<file path="config.mk">
export PLATFORM = asap7
export DESIGN_NAME = mdu_iter
export DESIGN_NICKNAME = d
export VERILOG_FILES = /design/src/rtl/mdu_iter.sv
export SDC_FILE = /design/constraint.sdc
export NUM_CORES = 2
export LEC_CHECK = 0
export BUFFER_PORTS_ARGS = -buffer_cell BUFx2_ASAP7_75t_R
export CORE_ASPECT_RATIO = 1.4
export CORE_MARGIN = 1.2
export CORE_UTILIZATION = 40
export CORNER = BC
export DETAILED_ROUTE_END_ITERATION = 10
export GPL_ROUTABILITY_DRIVEN = 0
export PLACE_DENSITY = 0.57
export SLEW_MARGIN = 15
export SYNTH_ARGS = -nofsm -noshare
export SYNTH_HDL_FRONTEND = slang
export SYNTH_SLANG_ARGS = --single-unit
</file>
<file path="constraint.sdc">
# times in ps, capacitances in fF
create_clock -name clk -period 2910 [get_ports clk]
set_clock_uncertainty 5 [all_clocks]
set_input_delay 145.5 -clock clk [delete_from_list [all_inputs] [get_ports clk]]
set_output_delay 145.5 -clock clk [all_outputs]
set_load 10 [all_outputs]
</file>
<file path="src/rtl/mdu_iter.sv">
`default_nettype none
// ============================================================================
//  Module   : mdu_iter
//  Purpose  : Multiply/divide unit for the E stage, holding architectural
//             HI/LO. Multiplies register the full product and pad to
//             MUL_CYCLES. Divides run one restoring quotient bit per cycle,
//             then a sign-fix cycle, then pad to DIV_CYCLES. Also provides
//             multiply-accumulate/subtract, defined divide-by-zero and
//             MIN/-1 results, and launch gating by a pending interrupt (Req).
//  Ports    : clk        - clock, all state on posedge
//             reset      - asynchronous active-low reset, clears all state
//             SrcA/SrcB  - rs/rt operands (SrcA also carries mthi/mtlo data)
//             Start      - launch MDUOP (mult/div/madd family) this cycle
//             MDUOP      - 1 mult,2 multu,3 div,4 divu,5 mthi,6 mtlo,
//                          7 madd,8 maddu,9 msub,10 msubu
//             ReadHILO   - 01 selects LO, 10 selects HI, else zero
//             Req        - pending interrupt/exception, blocks HI/LO changes
//             Busy       - operation in flight or being launched
//             MDUResult  - selected HI/LO, combinational from registers
//  Revision : 1.0  initial release
// ============================================================================
module mdu_iter #(
    parameter int WIDTH      = 32,
    parameter int MUL_CYCLES = 5,
    parameter int DIV_CYCLES = 34
) (
    input  logic             clk,
    input  logic             reset,
    input  logic [WIDTH-1:0] SrcA,
    input  logic [WIDTH-1:0] SrcB,
    input  logic             Start,
    input  logic [3:0]       MDUOP,
    input  logic [1:0]       ReadHILO,
    input  logic             Req,
    output logic             Busy,
    output logic [WIDTH-1:0] MDUResult
);

    localparam int CNT_MAX = (DIV_CYCLES > MUL_CYCLES) ? DIV_CYCLES : MUL_CYCLES;
    localparam int CNT_W   = $clog2(CNT_MAX + 1);
    // Counter value on the sign-fix edge: the WIDTH iteration edges come first.
    localparam logic [CNT_W-1:0] DIV_FIX_CNT = CNT_W'(DIV_CYCLES - WIDTH);

    generate
        if (DIV_CYCLES < WIDTH + 2) begin : g_div_cycles_check
            $error("mdu_iter: DIV_CYCLES must be at least WIDTH+2");
        end
        if (MUL_CYCLES < 1) begin : g_mul_cycles_check
            $error("mdu_iter: MUL_CYCLES must be at least 1");
        end
    endgenerate

    typedef enum logic [1:0] {
        S_IDLE = 2'd0,
        S_MUL  = 2'd1,
        S_DIV  = 2'd2
    } state_t;

    state_t             state;
    logic [CNT_W-1:0]   counter;
    logic [WIDTH-1:0]   hi, lo;
    logic [3:0]         op_q;
    logic [WIDTH-1:0]   op_a, op_b;
    logic [2*WIDTH-1:0] prod_q;
    logic [WIDTH-1:0]   quo, rem, dvs;
    logic               neg_q, neg_r, div_zero;

    logic               is_mul_op, is_div_op, launch_mul, launch_div, idle;
    logic               mul_signed, div_signed, a_neg, b_neg;
    logic [2*WIDTH-1:0] ext_a, ext_b, prod_comb, mul_p, mul_res;
    logic [WIDTH:0]     trial, diff;
    logic               trial_ge;

    assign idle       = (state == S_IDLE);
    assign is_mul_op  = MDUOP inside {4'd1, 4'd2, 4'd7, 4'd8, 4'd9, 4'd10};
    assign is_div_op  = MDUOP inside {4'd3, 4'd4};
    assign launch_mul = idle & Start & ~Req & is_mul_op;
    assign launch_div = idle & Start & ~Req & is_div_op;
    assign Busy       = ~idle | (Start & ~Req);

    always_comb begin
        MDUResult = '0;
        if (ReadHILO == 2'b01)      MDUResult = lo;
        else if (ReadHILO == 2'b10) MDUResult = hi;
    end

    // Sign/zero extension to 2W bits makes the low 2W bits of the product
    // correct for both signed and unsigned operands.
    assign mul_signed = op_q inside {4'd1, 4'd7, 4'd9};
    assign ext_a      = mul_signed ? {{WIDTH{op_a[WIDTH-1]}}, op_a} : {{WIDTH{1'b0}}, op_a};
    assign ext_b      = mul_signed ? {{WIDTH{op_b[WIDTH-1]}}, op_b} : {{WIDTH{1'b0}}, op_b};
    assign prod_comb  = ext_a * ext_b;
    // With a single busy cycle the product register has not been loaded yet.
    assign mul_p      = (MUL_CYCLES == 1) ? prod_comb : prod_q;

    always_comb begin
        mul_res = mul_p;
        case (op_q)
            4'd7, 4'd8:  mul_res = {hi, lo} + mul_p;
            4'd9, 4'd10: mul_res = {hi, lo} - mul_p;
            default:     mul_res = mul_p;
        endcase
    end

    // Restoring step: the borrow bit of the trial subtraction decides the
    // quotient bit, since the partial remainder is always below the divisor.
    assign trial    = {rem, quo[WIDTH-1]};
    assign diff     = trial - {1'b0, dvs};
    assign trial_ge = ~diff[WIDTH];

    assign div_signed = (MDUOP == 4'd3);
    assign a_neg      = div_signed & SrcA[WIDTH-1];
    assign b_neg      = div_signed & SrcB[WIDTH-1];

    always_ff @(posedge clk or negedge reset) begin
        if (!reset) begin
            state    <= S_IDLE;
            counter  <= '0;
            hi       <= '0;
            lo       <= '0;
            op_q     <= '0;
            op_a     <= '0;
            op_b     <= '0;
            prod_q   <= '0;
            quo      <= '0;
            rem      <= '0;
            dvs      <= '0;
            neg_q    <= 1'b0;
            neg_r    <= 1'b0;
            div_zero <= 1'b0;
        end else begin
            case (state)
                S_IDLE: begin
                    if (launch_mul) begin
                        op_q    <= MDUOP;
                        op_a    <= SrcA;
                        op_b    <= SrcB;
                        counter <= CNT_W'(MUL_CYCLES);
                        state   <= S_MUL;
                    end else if (launch_div) begin
                        op_q     <= MDUOP;
                        op_a     <= SrcA;
                        op_b     <= SrcB;
                        quo      <= a_neg ? -SrcA : SrcA;
                        dvs      <= b_neg ? -SrcB : SrcB;
                        rem      <= '0;
                        neg_q    <= a_neg ^ b_neg;
                        neg_r    <= a_neg;
                        div_zero <= (SrcB == '0);
                        counter  <= CNT_W'(DIV_CYCLES);
                        state    <= S_DIV;
                    end else if (!Req && MDUOP == 4'd5) begin
                        hi <= SrcA;
                    end else if (!Req && MDUOP == 4'd6) begin
                        lo <= SrcA;
                    end
                end
                S_MUL: begin
                    prod_q  <= prod_comb;
                    counter <= counter - CNT_W'(1);
                    if (counter == CNT_W'(1)) begin
                        {hi, lo} <= mul_res;
                        state    <= S_IDLE;
                    end
                end
                S_DIV: begin
                    counter <= counter - CNT_W'(1);
                    if (counter > DIV_FIX_CNT) begin
                        quo <= {quo[WIDTH-2:0], trial_ge};
                        rem <= trial_ge ? diff[WIDTH-1:0] : trial[WIDTH-1:0];
                    end else if (counter == DIV_FIX_CNT) begin
                        if (neg_q) quo <= -quo;
                        if (neg_r) rem <= -rem;
                    end
                    if (counter == CNT_W'(1)) begin
                        // Divide by zero returns all-ones quotient and the
                        // dividend as remainder; MIN/-1 falls out naturally.
                        hi    <= div_zero ? op_a : rem;
                        lo    <= div_zero ? '1 : quo;
                        state <= S_IDLE;
                    end
                end
                default: begin
                    state   <= S_IDLE;
                    counter <= '0;
                end
            endcase
        end
    end

endmodule
`default_nettype wire

</file>
==> results.json <==
{
  "r2r-start": "op_q[3]",
  "rsz0062_at_grt": "no",
  "port_buffers": 106,
  "synth_cells": 9407,
  "synth_seq_cells": 303,
  "ys_types": 42,
  "drv_cap": 0,
  "io_pins": 107,
  "vias_per_cell": 7.725,
  "cp.arrival_ps": 1301,
  "cts_tree": "built",
  "first_iter_violations": 2195,
  "ys_seq_area_share_pct": 10.86,
  "crit_required_ps": 2956,
  "clockRootBuffer": "BUFx16f",
  "cts_buffers": 20,
  "grt_pass1_wl_um": 45220,
  "min_path_type": "reg -> reg",
  "dieHeight_um": 63.25,
  "critPathMaxFanout": 68,
  "critical_path_class": "reg -> reg",
  "core_um2": 2626,
  "slew-limit-headroom_pct": 8.525,
  "slowest_stage": "FAx1",
  "insertion_delay_ps": 73,
  "syn_avg_cell_area_um2": 0.1125,
  "synth_area_um2": 1058,
  "drt.antenna.violating_nets": 0,
  "start_kind": "flip-flop",
  "rrSetupSlack_ps": 1655,
  "hpwl_um": 25430,
  "rr_endpoint": "mul_p[62]",
  "fmax_mhz": 796.9,
  "crit_path_end_kind": "flip-flop",
  "synthArstFlopShare_pct": 100.0,
  "r2r_cells": 31,
  "fin_crit_sh_pct": 43.12,
  "slew_violations": 0,
  "grt_pass1_vias": 72480,
  "ys_warn_count": 1,
  "antennaDiodeCount": 0,
  "status": "completed",
  "row_count": 224,
  "fillers": 13650,
  "start_util_pct": 40.29,
  "path_common_cell": "FAx1",
  "holdPathStages": 1,
  "max_stage_delay_ps": 109,
  "cts_resized": 0,
  "wl_per_cell_um": 3.139,
  "clk_path_buf_depth": 3,
  "vias": 77070,
  "wl_um": 31320,
  "hp-start": "counter[4]",
  "post_cts.repair.setup_buffers": 0,
  "num-nets-final": 10720,
  "grt_max_degree": 99,
  "grt_overflow": 0,
  "clk_pin_slew_ps": 14,
  "grt_use_total_pct": 12.79,
  "drive_above_1_share_pct": 26.00,
  "drcViolationCount": 0,
  "holdPathEnd": "counter[4]",
  "final_hold_viol_count": 0,
  "tightest_slew_ps": 292.7,
  "tns_ps": 0,
  "setup_viol": 0,
  "cts_sinks": 303,
  "dieArea_um2": 2901,
  "syn_to_final_growth_pct": 1.961,
  "fp.dieW_um": 45.87,
  "hold_buffers": 0,
  "synth_ff_type": "DFFASRHQNx1",
  "period_needed_ps": 1255,
  "h-tree-depth": 1,
  "drtPass1Iterations": 6
}
-- critical path, delay by kind of cell, from the launching register on --
family	cells	cell delay (ps)
fa+ha+maj	13	586
buf+inv	8	237
simple gates	4	143
compound gates	4	63
xor+xnor	2	62
flops	1	52
-- registers in the layout, indices dropped and copies added (netlist names) --
name	count
neg_q	1
op_b	32
hi	32
op_a	32
lo	32
quo	32
neg_r	1
rem	32
div_zero	1
op_q	4
mul_p	64
dvs	32
counter	6
state	2
-- synthesized netlist by cell type, drive strengths merged (41+ instances only) --
library cell  number  area share [%]
AND2             198             1.6
AND3             197             1.6
AND4              41            0.40
AO21             341             2.8
AO221             82             1.1
AOI21             58            0.64
BUF              547             3.8
DFFASRHQN        303              11
FA              1240              24
INV             2371             9.8
MAJ              247             3.1
NAND2            362             3.0
NOR2            1141             9.4
OA21             337             3.3
OA211            129             1.4
OAI21            111             1.2
OR2              257             2.1
OR3              233             1.9
XNOR2            668              10
XOR2             296             4.5
-- placed cells by master (no fill, tap or decap), drive strengths merged, types with 18 or more instances in the layout --
cell type  instances
XNOR2            668
AOI211            18
OA211            129
AND4              41
AND5              28
MAJ              247
OA21             337
XOR2             296
DFFASRHQN        303
AO221             82
BUF              243
TIEHI            303
OAI21            111
INV             2379
NAND2            362
NOR2            1141
OR4               28
AO21             341
AND2             198
OAI22             40
OR3              233
AOI21             58
AND3             197
AO32              31
FA              1240
OR2              257
-- cell type report --
cell class	count	area, µm²	area share, %
Tap cell	561	16.36	1.516
Clock inverter	11	1.764	0.1635
Clock buffer	23	8.938	0.8285
Timing Repair Buffer	220	20.16	1.869
Sequential cell	303	114.9	10.65
Tie cell	303	13.25	1.229
Inverter	2371	103.7	9.613
Multi-Input combinational cell	6185	799.8	74.13
-- worst max path at each step --
| stage | startpoint | end | slack [ps] |
|---|---|---|---|
| after CTS | op_q[3] | mul_p[58] | 1693 |
| after global placement | op_q[3] | mul_p[61] | 1696 |
| after detailed placement | op_q[3] | mul_p[58] | 1696 |
| after floorplan | op_q[3] | mul_p[63] | 1800 |
| final | op_q[3] | mul_p[62] | 1655 |
| after global routing | op_q[3] | mul_p[58] | 1633 |
-- cell families (layout without fill, tap and decap cells) --
logic type | Yosys count | in the layout | share of synthesized area [%]
adder cells (fa/ha/maj) | 1487 | 1487 | 26.99
buffers and inverters | 2918 | 2625 | 13.57
other | 1 | 303 | 0.004134
flip-flops | 303 | 303 | 10.86
AND/OR/NAND/NOR | 2502 | 2502 | 20.96
AO/OA/AOI/OAI | 1232 | 1232 | 13.01
XOR/XNOR | 964 | 964 | 14.61
-- per-layer routing --
metal	GRT usage (%)	routed length (µm)	share of wire, %	vias to the layer above
M1	-	-	-	25250
M2	25.38	9365	30	46320
M3	30.80	17790	57	5026
M4	2.249	3061	9.8	458
M5	2.734	1079	3.4	16
M6	0.02771	17	0.054	2
M7	0	3	0.0096	-
-- metrics by stage --
step	worst slack, ps	cells	hold slack, ps	cell area (µm²)	utilization (%)
4_1_cts	1693	9973	38.79	1078	41.04
6_report	1655	9977	39.41	1079	41.08
3_3_place_gp	1696	9938	37.96	1067	40.62
2_1_floorplan	1800	9709	36.01	1071	-
3_5_place_dp	1696	9939	37.86	1067	40.63
5_1_grt	1633	9977	40.65	1079	41.08
Power is left out: the tool's default activity adds up to more than one toggle a clock period on the data nets, which glitch-free logic cannot reach.
